### src/rtl/rr_pipe_arbiter_if.sv
// Request/grant bundle between M requesters and the shared arbiter pipeline stage.
// Arbiter side uses the slave modport, the requesters/downstream use master.
interface rr_pipe_arbiter_if #(
    parameter int unsigned N = 16,
    parameter int unsigned M = 4
);
    logic                   EN;
    logic [M-1:0]           R_IN;
    logic [M-1:0]           LOCK_IN;
    logic [M*N-1:0]         D_IN;
    logic [M-1:0]           ACK;
    logic                   R_OUT;
    logic [N-1:0]           D_OUT;
    logic [$clog2(M)-1:0]   SRC_OUT;

    modport slave (
        input  EN, R_IN, LOCK_IN, D_IN,
        output ACK, R_OUT, D_OUT, SRC_OUT
    );

    modport master (
        output EN, R_IN, LOCK_IN, D_IN,
        input  ACK, R_OUT, D_OUT, SRC_OUT
    );
endinterface

### src/rtl/rr_pipe_arbiter.sv
// Round-robin arbiter feeding one registered data stage, with bounded lock bursts.
// Latency: ACK is combinational; D_OUT/R_OUT/SRC_OUT valid one cycle after the grant.
// Backpressure: EN=0 stalls everything (no ACK, all state held); requesters hold R_IN until ACK.
module rr_pipe_arbiter #(
    parameter int unsigned N         = 16,
    parameter int unsigned M         = 4,
    parameter int unsigned MAX_BURST = 4
) (
    input  logic CLK,
    input  logic RST,
    rr_pipe_arbiter_if.slave bus
);
    localparam int unsigned SW = $clog2(M);
    localparam int unsigned CW = $clog2(MAX_BURST + 1);
    localparam logic [CW-1:0] MAX_C = CW'(MAX_BURST);

    typedef enum logic {ARB, BURST} state_t;

    state_t          state_q, state_d;
    logic [SW-1:0]   ptr_q, ptr_d;
    logic [SW-1:0]   own_q, own_d;
    logic [CW-1:0]   cnt_q, cnt_d;
    logic            r_out_q, r_out_d;
    logic [N-1:0]    d_out_q, d_out_d;
    logic [SW-1:0]   src_q, src_d;
    logic [SW-1:0]   start;
    logic [SW-1:0]   win;
    logic            found;
    logic [M-1:0]    ack;

    // (base + off) mod M without a divider; M need not be a power of two.
    function automatic logic [SW-1:0] wrap_add(input logic [SW-1:0] base, input int unsigned off);
        int unsigned s;
        s = 32'(base) + off;
        if (s >= M) s = s - M;
        return s[SW-1:0];
    endfunction

    // A lapsed burst owner hands the search start to its successor, so no bubble.
    always_comb begin
        start = (state_q == BURST) ? wrap_add(own_q, 1) : ptr_q;
        found = 1'b0;
        win   = '0;
        for (int i = M - 1; i >= 0; i--) begin
            if (bus.R_IN[wrap_add(start, unsigned'(i))]) begin
                found = 1'b1;
                win   = wrap_add(start, unsigned'(i));
            end
        end
    end

    always_comb begin
        state_d = state_q;
        ptr_d   = ptr_q;
        own_d   = own_q;
        cnt_d   = cnt_q;
        r_out_d = r_out_q;
        d_out_d = d_out_q;
        src_d   = src_q;
        ack     = '0;
        if (bus.EN && !RST) begin
            r_out_d = 1'b0;
            if (state_q == BURST && bus.R_IN[own_q]) begin
                ack[own_q] = 1'b1;
                r_out_d    = 1'b1;
                d_out_d    = bus.D_IN[own_q*N +: N];
                src_d      = own_q;
                cnt_d      = cnt_q + CW'(1);
                if (!bus.LOCK_IN[own_q] || (cnt_q + CW'(1)) == MAX_C) begin
                    state_d = ARB;
                    ptr_d   = wrap_add(own_q, 1);
                    cnt_d   = '0;
                end
            end else if (found) begin
                ack[win] = 1'b1;
                r_out_d  = 1'b1;
                d_out_d  = bus.D_IN[win*N +: N];
                src_d    = win;
                cnt_d    = CW'(1);
                if (bus.LOCK_IN[win] && MAX_BURST > 1) begin
                    state_d = BURST;
                    own_d   = win;
                end else begin
                    state_d = ARB;
                    ptr_d   = wrap_add(win, 1);
                end
            end else begin
                state_d = ARB;
                ptr_d   = start;
                if (state_q == BURST) cnt_d = '0;
            end
        end
    end

    always_ff @(posedge CLK) begin
        if (RST) begin
            state_q <= ARB;
            ptr_q   <= '0;
            own_q   <= '0;
            cnt_q   <= '0;
            r_out_q <= 1'b0;
            d_out_q <= '0;
            src_q   <= '0;
        end else begin
            state_q <= state_d;
            ptr_q   <= ptr_d;
            own_q   <= own_d;
            cnt_q   <= cnt_d;
            r_out_q <= r_out_d;
            d_out_q <= d_out_d;
            src_q   <= src_d;
        end
    end

    assign bus.ACK     = ack;
    assign bus.R_OUT   = r_out_q;
    assign bus.D_OUT   = d_out_q;
    assign bus.SRC_OUT = src_q;
endmodule
### src/flat_wrapper.sv
// flat-port wrapper written by rule: the top's interface ports become plain ports
module rr_pipe_arbiter_flat 
#(
    parameter int unsigned N         = 16,
    parameter int unsigned M         = 4,
    parameter int unsigned MAX_BURST = 4
)
  (CLK, RST, bus_EN, bus_R_IN, bus_LOCK_IN, bus_D_IN, bus_ACK, bus_R_OUT, bus_D_OUT, bus_SRC_OUT);
  rr_pipe_arbiter_if #(.N(N), .M(M)) bus_i ();
  input  logic CLK;
  input  logic RST;
  input wire logic [$bits(bus_i.EN)-1:0] bus_EN;
  input wire logic [$bits(bus_i.R_IN)-1:0] bus_R_IN;
  input wire logic [$bits(bus_i.LOCK_IN)-1:0] bus_LOCK_IN;
  input wire logic [$bits(bus_i.D_IN)-1:0] bus_D_IN;
  output wire logic [$bits(bus_i.ACK)-1:0] bus_ACK;
  output wire logic [$bits(bus_i.R_OUT)-1:0] bus_R_OUT;
  output wire logic [$bits(bus_i.D_OUT)-1:0] bus_D_OUT;
  output wire logic [$bits(bus_i.SRC_OUT)-1:0] bus_SRC_OUT;
  assign bus_i.EN = bus_EN;
  assign bus_i.R_IN = bus_R_IN;
  assign bus_i.LOCK_IN = bus_LOCK_IN;
  assign bus_i.D_IN = bus_D_IN;
  assign bus_ACK = bus_i.ACK;
  assign bus_R_OUT = bus_i.R_OUT;
  assign bus_D_OUT = bus_i.D_OUT;
  assign bus_SRC_OUT = bus_i.SRC_OUT;
  rr_pipe_arbiter #(.N(N), .M(M), .MAX_BURST(MAX_BURST)) u_core (.CLK(CLK), .RST(RST), .bus(bus_i));
endmodule
### config.mk
export PLATFORM = ihp-sg13g2
export DESIGN_NAME = rr_pipe_arbiter_flat
export DESIGN_NICKNAME = d
export VERILOG_FILES = /design/src/rtl/rr_pipe_arbiter_if.sv /design/src/rtl/rr_pipe_arbiter.sv /design/src/flat_wrapper.sv
export SDC_FILE = /design/constraint.sdc
export NUM_CORES = 1
export LEC_CHECK = 0
export ABC_AREA = 1
export BUFFER_PORTS_ARGS = -buffer_cell sg13g2_buf_2
export CAP_MARGIN = 20
export CORE_ASPECT_RATIO = 1.75
export CORE_MARGIN = 20
export CORE_UTILIZATION = 50
export CTS_BUF_LIST = sg13g2_buf_2 sg13g2_buf_4 sg13g2_buf_8
export DETAILED_ROUTE_END_ITERATION = 12
export PLACE_DENSITY = 0.79
export SLEW_MARGIN = 10
export SYNTH_ARGS = -nofsm -noshare
export SYNTH_HDL_FRONTEND = slang
export SYNTH_SLANG_ARGS = --single-unit
### constraint.sdc
create_clock -name CLK -period 2 [get_ports CLK]
set_clock_uncertainty 0.15 [all_clocks]
set_input_delay 0.1 -clock CLK [delete_from_list [all_inputs] [get_ports CLK]]
set_output_delay 0.1 -clock CLK [all_outputs]
set_load 0.1 [all_outputs]
==> results of run 1 <==
through the flow:
step,area [um2],cells,TNS (ns),power [mW],worst slack [ns]
2_1_floorplan,4700,408,0,3.36,0.120
3_3_place_gp,6010,539,0,4.34,0.0553
3_5_place_dp,6010,539,-0.139,4.41,-0.0409
4_1_cts,6310,560,-0.0284,4.90,-0.0284
5_1_grt,6770,578,-3.32,6.21,-0.209
6_report,6770,578,-0.750,5.89,-0.0928
routing by layer:
metal   vias up  routed length, um
Metal1     1708                  -
Metal3      319               5480
Metal5        -                  0
Metal4        0               2190
Metal2     1624               7660
worst max-delay path, stage by stage (launching register included):
cell      delay, ns
dfrbpq_2       0.21
o21ai_1        0.18
buf_1          0.13
nand2_1        0.06
o21ai_1        0.05
buf_2          0.12
nor2_2         0.05
buf_1          0.07
buf_1          0.07
a21oi_2        0.13
nand2_2        0.15
inv_8          0.06
buf_8          0.08
a22oi_1        0.06
nor2_2         0.12
buf_16         0.12
cell type report:
cell class              count  area, um2
clock buffers               5       72.6
flip-flops and latches     27       1330
fillers                   391       1880
tie cells                  27        196
clock inverters             1       5.44
multi-input cells         310       2990
inverters                  25        174
repair buffers            183       2010
registers in the layout (all words and copies together), names as in the netlist:
name and cells:
u_core.ptr_q 2, u_core.bus.D_OUT 16, u_core.bus.SRC_OUT 2, u_core.bus.R_OUT 1, u_core.own_q 2, u_core.state_q 1
u_core.cnt_q 3
cells by family (layout without fill, tap and decap cells):
family	Yosys count	after routing	share of synthesized area (%)
flops	27	27	29.4
compound gates	108	108	24.9
buf+inv	44	214	8.07
xor+xnor	1	1	0.323
other cells	1	27	0.161
simple gates	201	201	37.2
worst min-delay path by stage:
stage	cells past startpoint	to	startpoint	slack, ns
finish	5	u_core.bus.D_OUT[11]$_SDFFE_PP0P_	bus_D_IN[11]	0.08
global route	5	u_core.bus.D_OUT[11]$_SDFFE_PP0P_	bus_D_IN[11]	0.08
CTS	3	u_core.bus.D_OUT[9]$_SDFFE_PP0P_	RST	0.07
detailed placement	2	u_core.bus.D_OUT[1]$_SDFFE_PP0P_	RST	0.11
global placement	2	u_core.bus.D_OUT[1]$_SDFFE_PP0P_	RST	0.11
floorplan	3	u_core.bus.R_OUT$_SDFFE_PP0P_	bus_EN	0.09
Yosys cell counts:
master / number
or2_1: 1
nor2b_1: 21
nor3_1: 3
nand2b_1: 2
buf_4: 1
nand3_1: 43
a22oi_1: 51
nand2_2: 15
buf_2: 4
xnor2_1: 1
inv_2: 2
inv_4: 1
nor2_1: 20
tiehi: 1
and3_1: 1
nand2_1: 89
buf_8: 4
o21ai_1: 10
nor2_2: 2
dfrbpq_1: 27
buf_1: 10
nand4_1: 2
a21oi_1: 38
nor2b_2: 2
a21oi_2: 9
inv_1: 22
where the power goes:
part / switching [mW] / internal, mW
registers: 0.0787 / 0.973
clock network: 0.116 / 0.0941
logic: 2.60 / 2.03
timing repair:
action | CTS | global route
pin swaps | 12 | 31
hold buffers | 3 | 0
gates resized for setup | 15 | 58
endpoints found under the hold margin | 4 | 0
setup endpoints to repair | 18 | 29
setup buffers | 15 | 18
==> results.sh, run 1 <==
export IMPL_place_hpwl_um=11900
export IMPL_cp_max_fo=8
export IMPL_slew_headroom_pct=90.8
export IMPL_synth_top_area_share_pct=29.4
export IMPL_final_cell_mix="buf_2 (110), nand2_1 (65), a22oi_1 (51), buf_1 (51), nand3_1 (43)"
export IMPL_gp_congestion=0.602
export IMPL_violations="setup timing"
export IMPL_initial_core_util_pct=52.0
export IMPL_worstSetupEndpointType="primary output"
export IMPL_setup_ws_ns=-0.0928
export IMPL_synth_distinct_cells=26
export IMPL_hold_ws_ns=0.0802
export IMPL_grt_overflow_total=0
export IMPL_arrival_ns=1.84
export IMPL_yosys_warnings=1
export IMPL_syn_mean_instance_area_um2=11.8
export IMPL_ant_nets=0
export IMPL_drv_fanout=0
export IMPL_antenna_found_initial=0
export IMPL_clk_pin_slew_ns=0.05
export IMPL_io_pins=98
export IMPL_clockBufferDepth=2
export IMPL_first_pass_iters=4
export IMPL_ff2ff_path_depth=20
export IMPL_placementRows=32
export IMPL_drive_gt1_share_pct=37.2
export IMPL_reg2reg_slack_ns=-0.09
export IMPL_ys_seq_area_share_pct=29.4
export IMPL_layout_nets=654
export IMPL_grt_start_max_net_pins=9
export IMPL_yosysTopAreaCell="dfrbpq_1"
export IMPL_fmax_mhz=478
export IMPL_cts_root_buffer="buf_4"
export IMPL_final_common_cell="buf_2"
export IMPL_drt_iter0_drc=326
export IMPL_use_metal2_pct=31.3
export IMPL_diodes=0
export IMPL_grt_pass1_vias=3210
export IMPL_clock_sinks=27
export IMPL_drv_slew=0
export IMPL_n_tap_cell=0
export IMPL_grt_util_metal4_pct=1.86
export IMPL_synthCells=382
export IMPL_grt_setup_unrepaired="true"
export IMPL_gr_usage_all_layers_pct=10.9
export IMPL_cp_endpoint="bus_ACK[3]"
export IMPL_vias=3651
export IMPL_cts_buffers=5
export IMPL_portBuffers=97
export IMPL_critical_path_class="flip-flop to primary output"
export IMPL_reg2reg_from="u_core.state_q$_SDFFE_PP0P_"
export IMPL_core_area_um2=8650
export IMPL_drc=0
export IMPL_cts_max_level=2
export IMPL_finalHoldViolCount=0
export IMPL_p_leak_nw=172
export IMPL_dieArea_um2=18500
export IMPL_grt_pass1_wl_um=21700
export IMPL_startpoint_type="flip-flop"
export IMPL_power_density_nw_per_um2=870
export IMPL_max_cap_violations=0
export IMPL_vdd_drop_max_v=0.0123
export IMPL_busiest_layer="Metal2"
export IMPL_rr_endpoint="u_core.bus.D_OUT[2]$_SDFFE_PP0P_"
export IMPL_cp_data_required_time_ns=1.75
export IMPL_hold_path_class="input port to flip-flop"
export IMPL_synth_seq_cells=27
export IMPL_netlist_area_um2=4500
export IMPL_period_share_pct=105
export IMPL_cts_tree="done"
export IMPL_worst_slew_pin_slew_ns=0.232
export IMPL_yosys_top_cells_area="dfrbpq_1 (29%), nand2_1 (14%), a22oi_1 (12%)"
export IMPL_postLayoutCoreUtil_pct=78.3
export IMPL_avgRoutedWirePerCell_um=26.5
export IMPL_die_w_um=112
export IMPL_clk_latency_ns=0.20
export IMPL_syn_to_final_growth_pct=50.5
export IMPL_wl_um=15300
export IMPL_grt_use_metal3_pct=13.5
export IMPL_critPathLaunch="u_core.state_q$_SDFFE_PP0P_"
export IMPL_status="complete, but fails checks"
export IMPL_period_needed_ns=2.09
export IMPL_die_h_um=165
export IMPL_viasPerCell=6.32
export IMPL_setup_viol=14
(Power assumes the default switching activity.)
==> run 2: changes to the inputs <==
Settings changed: CORE_UTILIZATION 50 to 54, PLACE_DENSITY 0.79 to 0.84.
==> results.sh, run 2 (synthesized netlist as in run 1, its figures left out) <==
export IMPL_status="complete, but fails checks"
export IMPL_violations="setup timing"
export IMPL_cts_max_level=2
export IMPL_drv_fanout=0
export IMPL_place_ws_ns=-0.118
export IMPL_hold_path_class="input port to flip-flop"
export IMPL_slew_headroom_pct=91.1
export IMPL_reg2reg_slack_ns=-0.10
export IMPL_clockBufferDepth=2
export IMPL_cp_max_fo=5
export IMPL_dieArea_um2=17500
export IMPL_drt_iter0_drc=461
export IMPL_rr_endpoint="u_core.ptr_q[0]$_SDFFE_PP0P_"
export IMPL_grt_pass1_vias=3263
export IMPL_layout_nets=672
export IMPL_gr_usage_all_layers_pct=11.8
export IMPL_setup_viol=18
export IMPL_avgRoutedWirePerCell_um=26.3
export IMPL_initial_core_util_pct=55.9
export IMPL_grt_start_max_net_pins=9
export IMPL_die_h_um=161
export IMPL_min_to="u_core.bus.D_OUT[14]$_SDFFE_PP0P_"
export IMPL_ant_nets=0
export IMPL_syn_to_final_growth_pct=48.7
export IMPL_drv_slew=0
export IMPL_cp_data_required_time_ns=1.93
export IMPL_final_common_cell="buf_2"
export IMPL_power_density_nw_per_um2=821
export IMPL_p_leak_nw=134
export IMPL_viasPerCell=6.36
export IMPL_portBuffers=97
export IMPL_gp_congestion=0.627
export IMPL_seqCellArea_um2=1330
export IMPL_stdcell_area_um2=6690
export IMPL_clk_pin_slew_ns=0.05
export IMPL_dpl_instance_area_um2=5940
export IMPL_cts_root_buffer="buf_4"
export IMPL_setup_ws_ns=-0.101
export IMPL_startpoint_type="flip-flop"
export IMPL_grt_pass1_wl_um=22700
export IMPL_period_needed_ns=2.10
export IMPL_ff2ff_path_depth=24
export IMPL_critical_path_class="flip-flop to flip-flop"
export IMPL_first_pass_iters=5
export IMPL_largest_reg_flops=16
export IMPL_final_cell_mix="buf_2 (110), buf_1 (73), nand2_1 (69)"
export IMPL_cts_tree="done"
export IMPL_worst_slew_pin_slew_ns=0.223
export IMPL_antenna_found_initial=0
export IMPL_wl_um=15700
export IMPL_fillers=358
export IMPL_io_pins=98
export IMPL_final_cells=596
export IMPL_diodes=0
export IMPL_place_hpwl_um=11700
export IMPL_placementRows=31
export IMPL_vdd_drop_max_v=0.0100
export IMPL_drive_gt1_share_pct=34.2
export IMPL_arrival_ns=2.03
export IMPL_crit_chain="nand2_2 -> o21ai_1 -> buf_2 -> buf_2 -> buf_1 -> nand2_1 -> o21ai_1 -> nand2_1 -> nand2_2 -> nand2_2 -> nand2_2 -> nand2_2 -> nand2_2 -> nand2_2 -> buf_2 -> nor2b_2 -> nor2_2 -> nand2_2 -> nand2_2 -> buf_2 -> nand2_2 -> nand2_1 -> nand2_1 -> nor2b_1"
export IMPL_worstSetupEndpointType="flip-flop"
export IMPL_multiInputGateArea_um2=2940
export IMPL_grt_setup_unrepaired="true"
export IMPL_vias=3790
export IMPL_grt_overflow_total=0
export IMPL_max_cap_violations=0
export IMPL_core_area_um2=8040
export IMPL_n_tap_cell=0
export IMPL_die_w_um=109
export IMPL_drc=0
export IMPL_clk_latency_ns=0.20
export IMPL_worstHoldStart="bus_D_IN[14]"
export IMPL_min_path_cells=5
export IMPL_fmax_mhz=476
export IMPL_period_share_pct=105
export IMPL_clock_sinks=27
export IMPL_max_stage_delay_ns=0.22
export IMPL_reg2reg_from="u_core.state_q$_SDFFE_PP0P_"
export IMPL_cp_common_cell="nand2_2"
export IMPL_finalHoldViolCount=0
export IMPL_hold_ws_ns=0.0788
export IMPL_cts_buffers=5
export IMPL_dp_cells=539
export IMPL_slowest_stage="dfrbpq_2"
[run 2: cell count changes in the layout (fill, tap and decap cells not counted), sizes merged]
cell and change:
buf +19, dlygate4sd3 -1
[run 2: critical path, delay by kind of cell, from the launching register on]
| family | cells | cell delay (ns) |
|---|---|---|
| buffers and inverters | 5 | 0.48 |
| AO/OA/AOI/OAI | 2 | 0.14 |
| flip-flops | 1 | 0.22 |
| AND/OR/NAND/NOR | 17 | 0.99 |
[run 2: routing by layer]
metal   track usage [%]  routed length (um)  up-vias
Metal4             1.36                2320        6
Metal5                0                  18        -
Metal1                -                   -     1747
Metal2             36.1                8040     1675
Metal3             13.2                5290      362
[run 2: how the worst max path moves through the flow]
| stage | startpoint | endpoint | cells after the start |
|---|---|---|---|
| after detailed placement | u_core.state_q$_SDFFE_PP0P_ | u_core.bus.D_OUT[4]$_SDFFE_PP0P_ | 17 |
| after global placement | u_core.state_q$_SDFFE_PP0P_ | u_core.bus.D_OUT[4]$_SDFFE_PP0P_ | 14 |
| after global routing | u_core.state_q$_SDFFE_PP0P_ | u_core.ptr_q[0]$_SDFFE_PP0P_ | 23 |
| final | u_core.state_q$_SDFFE_PP0P_ | u_core.ptr_q[0]$_SDFFE_PP0P_ | 24 |
| after CTS | u_core.state_q$_SDFFE_PP0P_ | bus_ACK[3] | 17 |
| after floorplan | u_core.own_q[0]$_SDFFE_PP0P_ | bus_ACK[0] | 14 |
[run 2: power by group]
part | internal, mW | total [mW] | switching (mW)
Combinational | 1.69 | 4.24 | 2.55
Sequential | 0.970 | 1.05 | 0.0759
Clock | 0.0941 | 0.207 | 0.113
Total | 2.76 | 5.49 | 2.73
[run 2: metrics by stage]
step	total power, mW	util (%)	TNS [ns]
5_1_grt	5.83	83.2	-4.18
2_1_floorplan	3.36	-	0
3_3_place_gp	4.21	73.9	0
4_1_cts	4.84	79.9	-0.00207
3_5_place_dp	4.26	73.9	-0.554
6_report	5.49	83.2	-0.861
[run 2: area by class of cell]
class,count,share of cell area [%]
Clock inverter,1,0.0814
Inverter,25,2.41
Tie cell,27,2.93
Timing Repair Buffer,201,29.7
Clock buffer,5,1.08
Sequential cell,27,19.8
Multi-Input combinational cell,310,44.0
[run 2: repair_timing]
action / in CTS / in global routing
setup buffers: 44 / 12
hold buffers: 2 / 0
gates resized for setup: 19 / 50
pin swaps: 11 / 18
hold endpoints to repair: 5 / 0
setup endpoints to repair: 23 / 27
